<file path="config.mk">
export PLATFORM = asap7
export DESIGN_NAME = sw_sram_arbiter
export DESIGN_NICKNAME = d
export VERILOG_FILES = /design/src/rtl/sw_sram_arbiter.sv
export SDC_FILE = /design/constraint.sdc
export NUM_CORES = 1
export LEC_CHECK = 0
export BUFFER_PORTS_ARGS = -buffer_cell BUFx2_ASAP7_75t_R
export CORE_AREA = 2 2 26 26.2
export CORNER = BC
export DETAILED_ROUTE_END_ITERATION = 10
export DIE_AREA = 0 0 28 28.2
export PLACE_DENSITY_LB_ADDON = 0.12
export SLEW_MARGIN = 20
export SYNTH_ARGS = -nofsm -noshare
export SYNTH_HDL_FRONTEND = slang
export SYNTH_SLANG_ARGS = --single-unit
</file>
<file path="constraint.sdc">
# times in ps, capacitances in fF
create_clock -name clk -period 360 [get_ports clk]
set_input_delay 72 -clock clk [delete_from_list [all_inputs] [get_ports clk]]
set_output_delay 72 -clock clk [all_outputs]
set_load 3 [all_outputs]
</file>
<file path="src/rtl/sw_sram_arbiter.sv">
// sw_sram_arbiter: shares one single-port score/sequence SRAM between the
// sequence loader (port 0) and the PE-array fetch/writeback path (port 1).
// Round-robin arbitration with a bounded burst lock; read data is returned
// one cycle after the grant, tagged to the port that issued the read.
module sw_sram_arbiter #(
    parameter int WORD_WIDTH = 128,
    parameter int ADDR_WIDTH = 11,
    parameter int MAX_BURST  = 8
) (
    input  logic                  clk,
    input  logic                  rst,
    input  logic                  p0_req,
    input  logic                  p0_we,
    input  logic                  p0_lock,
    input  logic [ADDR_WIDTH-1:0] p0_addr,
    input  logic [WORD_WIDTH-1:0] p0_wdata,
    output logic                  p0_gnt,
    output logic                  p0_rvalid,
    output logic [WORD_WIDTH-1:0] p0_rdata,
    input  logic                  p1_req,
    input  logic                  p1_we,
    input  logic                  p1_lock,
    input  logic [ADDR_WIDTH-1:0] p1_addr,
    input  logic [WORD_WIDTH-1:0] p1_wdata,
    output logic                  p1_gnt,
    output logic                  p1_rvalid,
    output logic [WORD_WIDTH-1:0] p1_rdata,
    output logic                  sram_cen,
    output logic                  sram_wen,
    output logic [ADDR_WIDTH-1:0] sram_addr,
    output logic [WORD_WIDTH-1:0] sram_d,
    input  logic [WORD_WIDTH-1:0] sram_q
);

    localparam int CNT_W = $clog2(MAX_BURST + 1);
    localparam logic [CNT_W-1:0] CNT_MAX = CNT_W'(MAX_BURST);
    localparam logic [CNT_W-1:0] CNT_ONE = CNT_W'(1);

    // Registered arbitration and read-return state
    logic             prio;
    logic             owner;
    logic [CNT_W-1:0] burst_cnt;
    logic             rd_pend;
    logic             rd_port;

    // Next-state values
    logic             prio_n;
    logic             owner_n;
    logic [CNT_W-1:0] burst_cnt_n;
    logic             rd_pend_n;
    logic             rd_port_n;

    // Combinational grant decision
    logic gnt0;
    logic gnt1;
    logic any_gnt;
    logic win;
    logic win_we;
    logic owner_lock;
    logic lock_hold;

    // Grant decision: a lone requester always wins; on contention the locked
    // owner keeps the port until its burst budget runs out, otherwise prio wins.
    // Nothing is granted while reset is held.
    always_comb begin
        gnt0       = 1'b0;
        gnt1       = 1'b0;
        owner_lock = owner ? p1_lock : p0_lock;
        lock_hold  = owner_lock && (burst_cnt < CNT_MAX);
        if (!rst) begin
            if (p0_req && p1_req) begin
                if (lock_hold) begin
                    gnt0 = ~owner;
                    gnt1 = owner;
                end else begin
                    gnt0 = ~prio;
                    gnt1 = prio;
                end
            end else begin
                gnt0 = p0_req;
                gnt1 = p1_req;
            end
        end
        any_gnt = gnt0 | gnt1;
        win     = gnt1;
        win_we  = gnt1 ? p1_we : p0_we;
    end

    // Next-state: a nonzero burst_cnt doubles as "granted last cycle", since
    // it is cleared by reset and by every idle cycle.
    always_comb begin
        prio_n      = prio;
        owner_n     = owner;
        burst_cnt_n = burst_cnt;
        rd_pend_n   = 1'b0;
        rd_port_n   = rd_port;
        if (any_gnt) begin
            owner_n = win;
            prio_n  = ~win;
            if ((win == owner) && (burst_cnt != '0)) begin
                burst_cnt_n = (burst_cnt == CNT_MAX) ? burst_cnt : burst_cnt + CNT_ONE;
            end else begin
                burst_cnt_n = CNT_ONE;
            end
            if (!win_we) begin
                rd_pend_n = 1'b1;
                rd_port_n = win;
            end
        end else begin
            burst_cnt_n = '0;
        end
    end

    // State register with synchronous reset
    always_ff @(posedge clk) begin
        if (rst) begin
            prio      <= 1'b0;
            owner     <= 1'b0;
            burst_cnt <= '0;
            rd_pend   <= 1'b0;
            rd_port   <= 1'b0;
        end else begin
            prio      <= prio_n;
            owner     <= owner_n;
            burst_cnt <= burst_cnt_n;
            rd_pend   <= rd_pend_n;
            rd_port   <= rd_port_n;
        end
    end

    // SRAM pin drive: winner's request when granted, idle values otherwise
    always_comb begin
        sram_cen  = 1'b1;
        sram_wen  = 1'b1;
        sram_addr = '0;
        sram_d    = '0;
        if (gnt0) begin
            sram_cen  = 1'b0;
            sram_wen  = ~p0_we;
            sram_addr = p0_addr;
            sram_d    = p0_wdata;
        end else if (gnt1) begin
            sram_cen  = 1'b0;
            sram_wen  = ~p1_we;
            sram_addr = p1_addr;
            sram_d    = p1_wdata;
        end
    end

    // Read return: the pending read is steered to its issuer; reset held in
    // the return cycle suppresses the response.
    always_comb begin
        p0_gnt    = gnt0;
        p1_gnt    = gnt1;
        p0_rvalid = rd_pend && !rst && (rd_port == 1'b0);
        p1_rvalid = rd_pend && !rst && (rd_port == 1'b1);
        p0_rdata  = p0_rvalid ? sram_q : '0;
        p1_rdata  = p1_rvalid ? sram_q : '0;
    end

endmodule

</file>
# Yosys cells after proc, flatten, opt, wreduce, memory -nomap -nowiden

Cells that the tools add are included.

Add/sub/neg operators: 1
$lt $le $gt $ge: 1
Eq/ne operators: 3
Muxes and demuxes: 21
Bitwise gates (word level): 10
Reduce and logical (&&, ||, !) cells: 11

Operators by type and width:

| kind                | count |
|---|---|
| $mux 128            | 4 |
| $mux 11             | 2 |
| $mux 1              | 15 |
| $not 1->1           | 9 |
| $logic_and 1x1->1   | 6 |
| $add 4x1->4 const B | 1 |
| $eq 4x4->1 const B  | 1 |
| $lt 4x4->1 const B  | 1 |
| $reduce_bool 4->1   | 1 |
| $reduce_or 3->1     | 1 |
| $ne 2x2->1 const B  | 1 |
| $reduce_and 2->1    | 1 |
| $reduce_or 2->1     | 1 |
| $eq 1x1->1          | 1 |
| $logic_not 1->1     | 1 |
| $or 1x1->1          | 1 |

Register bits: 8

# Depth between registers and ports, before layout

Word-level depth: 9
Gate-level depth with buffers: 7

# Least setup slack after synthesis

OpenSTA, ideal clock, no wires.

Kind: input port to output port
Start point: in p1_req
End point: out sram_d[100]
Arrival time: 207.0 ps
Required time: 288.0 ps
Slack: 81.0 ps
Stages: 7
Buffers on the path: 3
Cells stage by stage: BUFx3 -> INVx2 -> AO211x2 -> AND3x2 -> BUFx4f -> BUFx3 -> AO32x1

Cells in the longest elaborated chain, start to end: 5
Elaborated cells between the ends (all ways): 7

RTL lines:

| element           | RTL line | RTL |
|---|---|---|
| start, declared   | 20       | `input logic p1_req,` |
| $logic_and 1x1->1 | 71       | `if (p0_req && p1_req) begin` |
| $mux 1            | 71       |  |
| $mux 1            | 70       | `if (!rst) begin` |
| $mux 128          | 142      | `end else if (gnt1) begin` |
| $mux 128 (*)      | 137      | `if (gnt0) begin` |
| end, declared     | 31       | `output logic [WORD_WIDTH-1:0] sram_d,` |

Every way passes the cells marked *; elsewhere a longest branch is shown, timed or not.

# Worst setup path in the final report

Start point: reg burst_cnt[3]
End point: out sram_addr[0]

Cells in the longest elaborated chain, start to end: 7
Elaborated cells between the ends (all ways): 10

RTL lines:

| element                | RTL line | RTL |
|---|---|---|
| start, declared        | 42       | `logic [CNT_W-1:0] burst_cnt;` |
| start signal, assigned | 125      | `burst_cnt <= burst_cnt_n;` |
| $lt 4x4->1 (*)         | 69       | `lock_hold = owner_lock && (burst_cnt < CNT_MAX);` |
| $logic_and 1x1->1 (*)  | 69       |  |
| $mux 1                 | 72       | `if (lock_hold) begin` |
| $mux 1                 | 71       |  |
| $mux 1                 | 70       |  |
| $mux 11                | 142      |  |
| $mux 11 (*)            | 137      |  |
| end, declared          | 30       | `output logic [ADDR_WIDTH-1:0] sram_addr,` |

Marked as above.

==> metrics.txt <==
largest net degree at the start of global routing 113; clk sinks 8; yosys warns 1; area share of the leading cell type in the synthesized netlist 0.434; Data arrival, critical path 273 ps; Slowest-stage cell, CP DFFHQNx1; Starting Density 0.0911; vias per cell 6.64; Remaining DRCs 0; post-route ant nets 0; Rows 89; setup_tns 0 ps; Seq cells post-synth 8; DR WL M4 1330 um; Crit path largest cell delay 53 ps; critical path cell sequence AND2x4 -> OA211x2 -> OA21x2 -> BUFx6f -> AO32x1 -> BUFx2; synthesized cell area 52.4 um^2; Async SR Flop Fraction 0; Clock Latency Late Sink 32 ps; register area share after synthesis 0.0446; worst path bufs/invs 2; Core ar. 575 um^2; clk buf depth 2; fin util 0.198; Crit. End Element primary output; M2 wire length 1610 um; vias 9741; CTS resizes 0; die width 28 um; unrepaired setup endpoints after global routing false; DR WL/cell 3.94 um; static leakage 0.0791 uW; main flop type after synthesis DFFHQNx1; CTS Hold Buffers Added 0; GRT Util Overall 0.0817; CTS tree done; hold crit path type reg -> reg; die area 790 um^2; top-count cell post-synth AND2x2; Synth-to-Final Area Change 117%; DR WL M3 1890 um; Post-Syn Instances 530; htree depth 1; Root Buffer BUFx8; commonest cells in the netlist 260 x AND2x2, 141 x AO32x1, 57 x BUFx2; Yosys top cell by area AND2x2; Final Max Slew Viols 0; relative slew slack 0.555; Net Count, Synth 944; vias in the first global route 9242; pwr/cell area 4060 mW/mm^2; routability congestion estimate 0.616; peak supply drop 1.58 mV; Avg Cell Area, Syn 0.0988 um^2; worst slew pin tran 142 ps; Die H 28.2 um; cts bufs inserted 3; crit path kind reg -> out; CP required 288 ps; number of I/O pins 815; Synth cell types 28; first-pass GRT wire length 7480 um; CTS clk-pin slew, worst paths 8 ps; Reg2Reg Setup Slack 136 ps; antenna cells 0; Final Hold Viols 0; Routed Wire Length 5780 um; first-pass iteration count of the detailed router 4; count of nets after finishing 1706; dpl hpwl 5210 um; GR Overflow Total 0; top fanout value on the critical path 32; crit start category flop; placed instance count 1464; Max Cap Violations 0; Tmin final 345 ps; synth top area cells AND2x2 43%, AO32x1 31%, BUFx2 7.9%; final setup vio count 0; Non-Filler Instances 1468; share of cells above drive strength 1 0.862; DRT iter0 DRCs 227; status finished clean; Top delay family on crit path compound AO/OA/AOI/OAI gates; max frequency 2900 MHz; post-CTS setup buffers 0; number of buffers added on ports 814; Final Cycle Share 0.958; clock skew 0.922 ps
[sequential cells by signal, summed over array words and instances (netlist names)]
name,count
rd_pend,1
rd_port,1
prio,1
owner,1
burst_cnt,4
[where the power goes]
part,switching (uW),internal [uW],leakage (uW),total (uW)
Combinational,182,190,0.0773,372
Sequential,2.16,36.2,0.00130,38.4
Clock,13.8,37.6,0.000457,51.4
Total,198,264,0.0791,462
[placed cells by master, fill, tap and decap left out, drive strengths merged]
| cell type | synthesis | final |
|---|---|---|
| AO32 | 141 | 141 |
| AOI21 | 1 | 1 |
| AO21 | 4 | 4 |
| OR4 | 1 | 1 |
| BUF | 76 | 836 |
| AOI22 | 1 | 1 |
| AND4 | 2 | 2 |
| INV | 9 | 9 |
| OA21 | 4 | 4 |
| XOR2 | 2 | 2 |
| AO211 | 1 | 1 |
| NAND2 | 4 | 4 |
| OR3 | 1 | 1 |
| NOR2 | 2 | 2 |
| AND3 | 5 | 5 |
| OA22 | 1 | 1 |
| AND2 | 261 | 261 |
| AOI211 | 1 | 1 |
| OAI21 | 2 | 2 |
| OA211 | 3 | 3 |
| DFFHQN | 8 | 8 |
[kinds of logic (layout without fill, tap and decap cells)]
kind of cell | Yosys count | in the layout | synth area share
compound gates | 159 | 159 | 0.355
xor+xnor | 2 | 2 | 0.00613
buf+inv | 85 | 845 | 0.131
flops | 8 | 8 | 0.0446
simple gates | 276 | 276 | 0.463
[cell type report]
type	count	area (um^2)
Fill cell	2671	461
Clock buffer	3	0.525
Sequential cell	8	2.33
Timing Repair Buffer	833	61.9
Tap cell	178	5.19
Inverter	9	0.408
Multi-Input combinational cell	437	43.2
[worst paths after layout]
kind           startpoint      endpoint  depth (start not counted)
min               rd_port       rd_port                          2
max reg2reg  burst_cnt[3]       rd_pend                          5
min reg2reg       rd_port       rd_port                          2
max          burst_cnt[3]  sram_addr[0]                          6
[stage by stage]
stage / setup slack (ps) / hold WS, ps / power, uW / cell area [um^2]
2_1_floorplan: 81.0 / 47.0 / 219 / 52.4
3_3_place_gp: 25.5 / 48.6 / 416 / 113
3_5_place_dp: 24.2 / 48.9 / 414 / 113
4_1_cts: 19.5 / 49.3 / 466 / 113
5_1_grt: 2.82 / 51.8 / 481 / 114
6_report: 15.1 / 48.7 / 462 / 114
[worst min-delay path, delay by kind of cell, from the launching register on]
kind / cells / cell delay (ps)
DFF: 1 / 36
AOI/OAI and AO/OA: 1 / 16
buffers and inverters: 1 / 7
[per-layer routing]
| layer | up-vias | GRT usage | part of all wire |
|---|---|---|---|
| M2 | 4681 | 0.127 | 0.28 |
| M4 | 412 | 0.0961 | 0.23 |
| M3 | 1147 | 0.120 | 0.33 |
| M1 | 3485 | - | - |
| M5 | 16 | 0.0743 | 0.16 |
| M7 | - | 0 | 0 |
| M6 | 0 | 0 | 0 |
No activity file was read; power rests on OpenSTA's default activity.
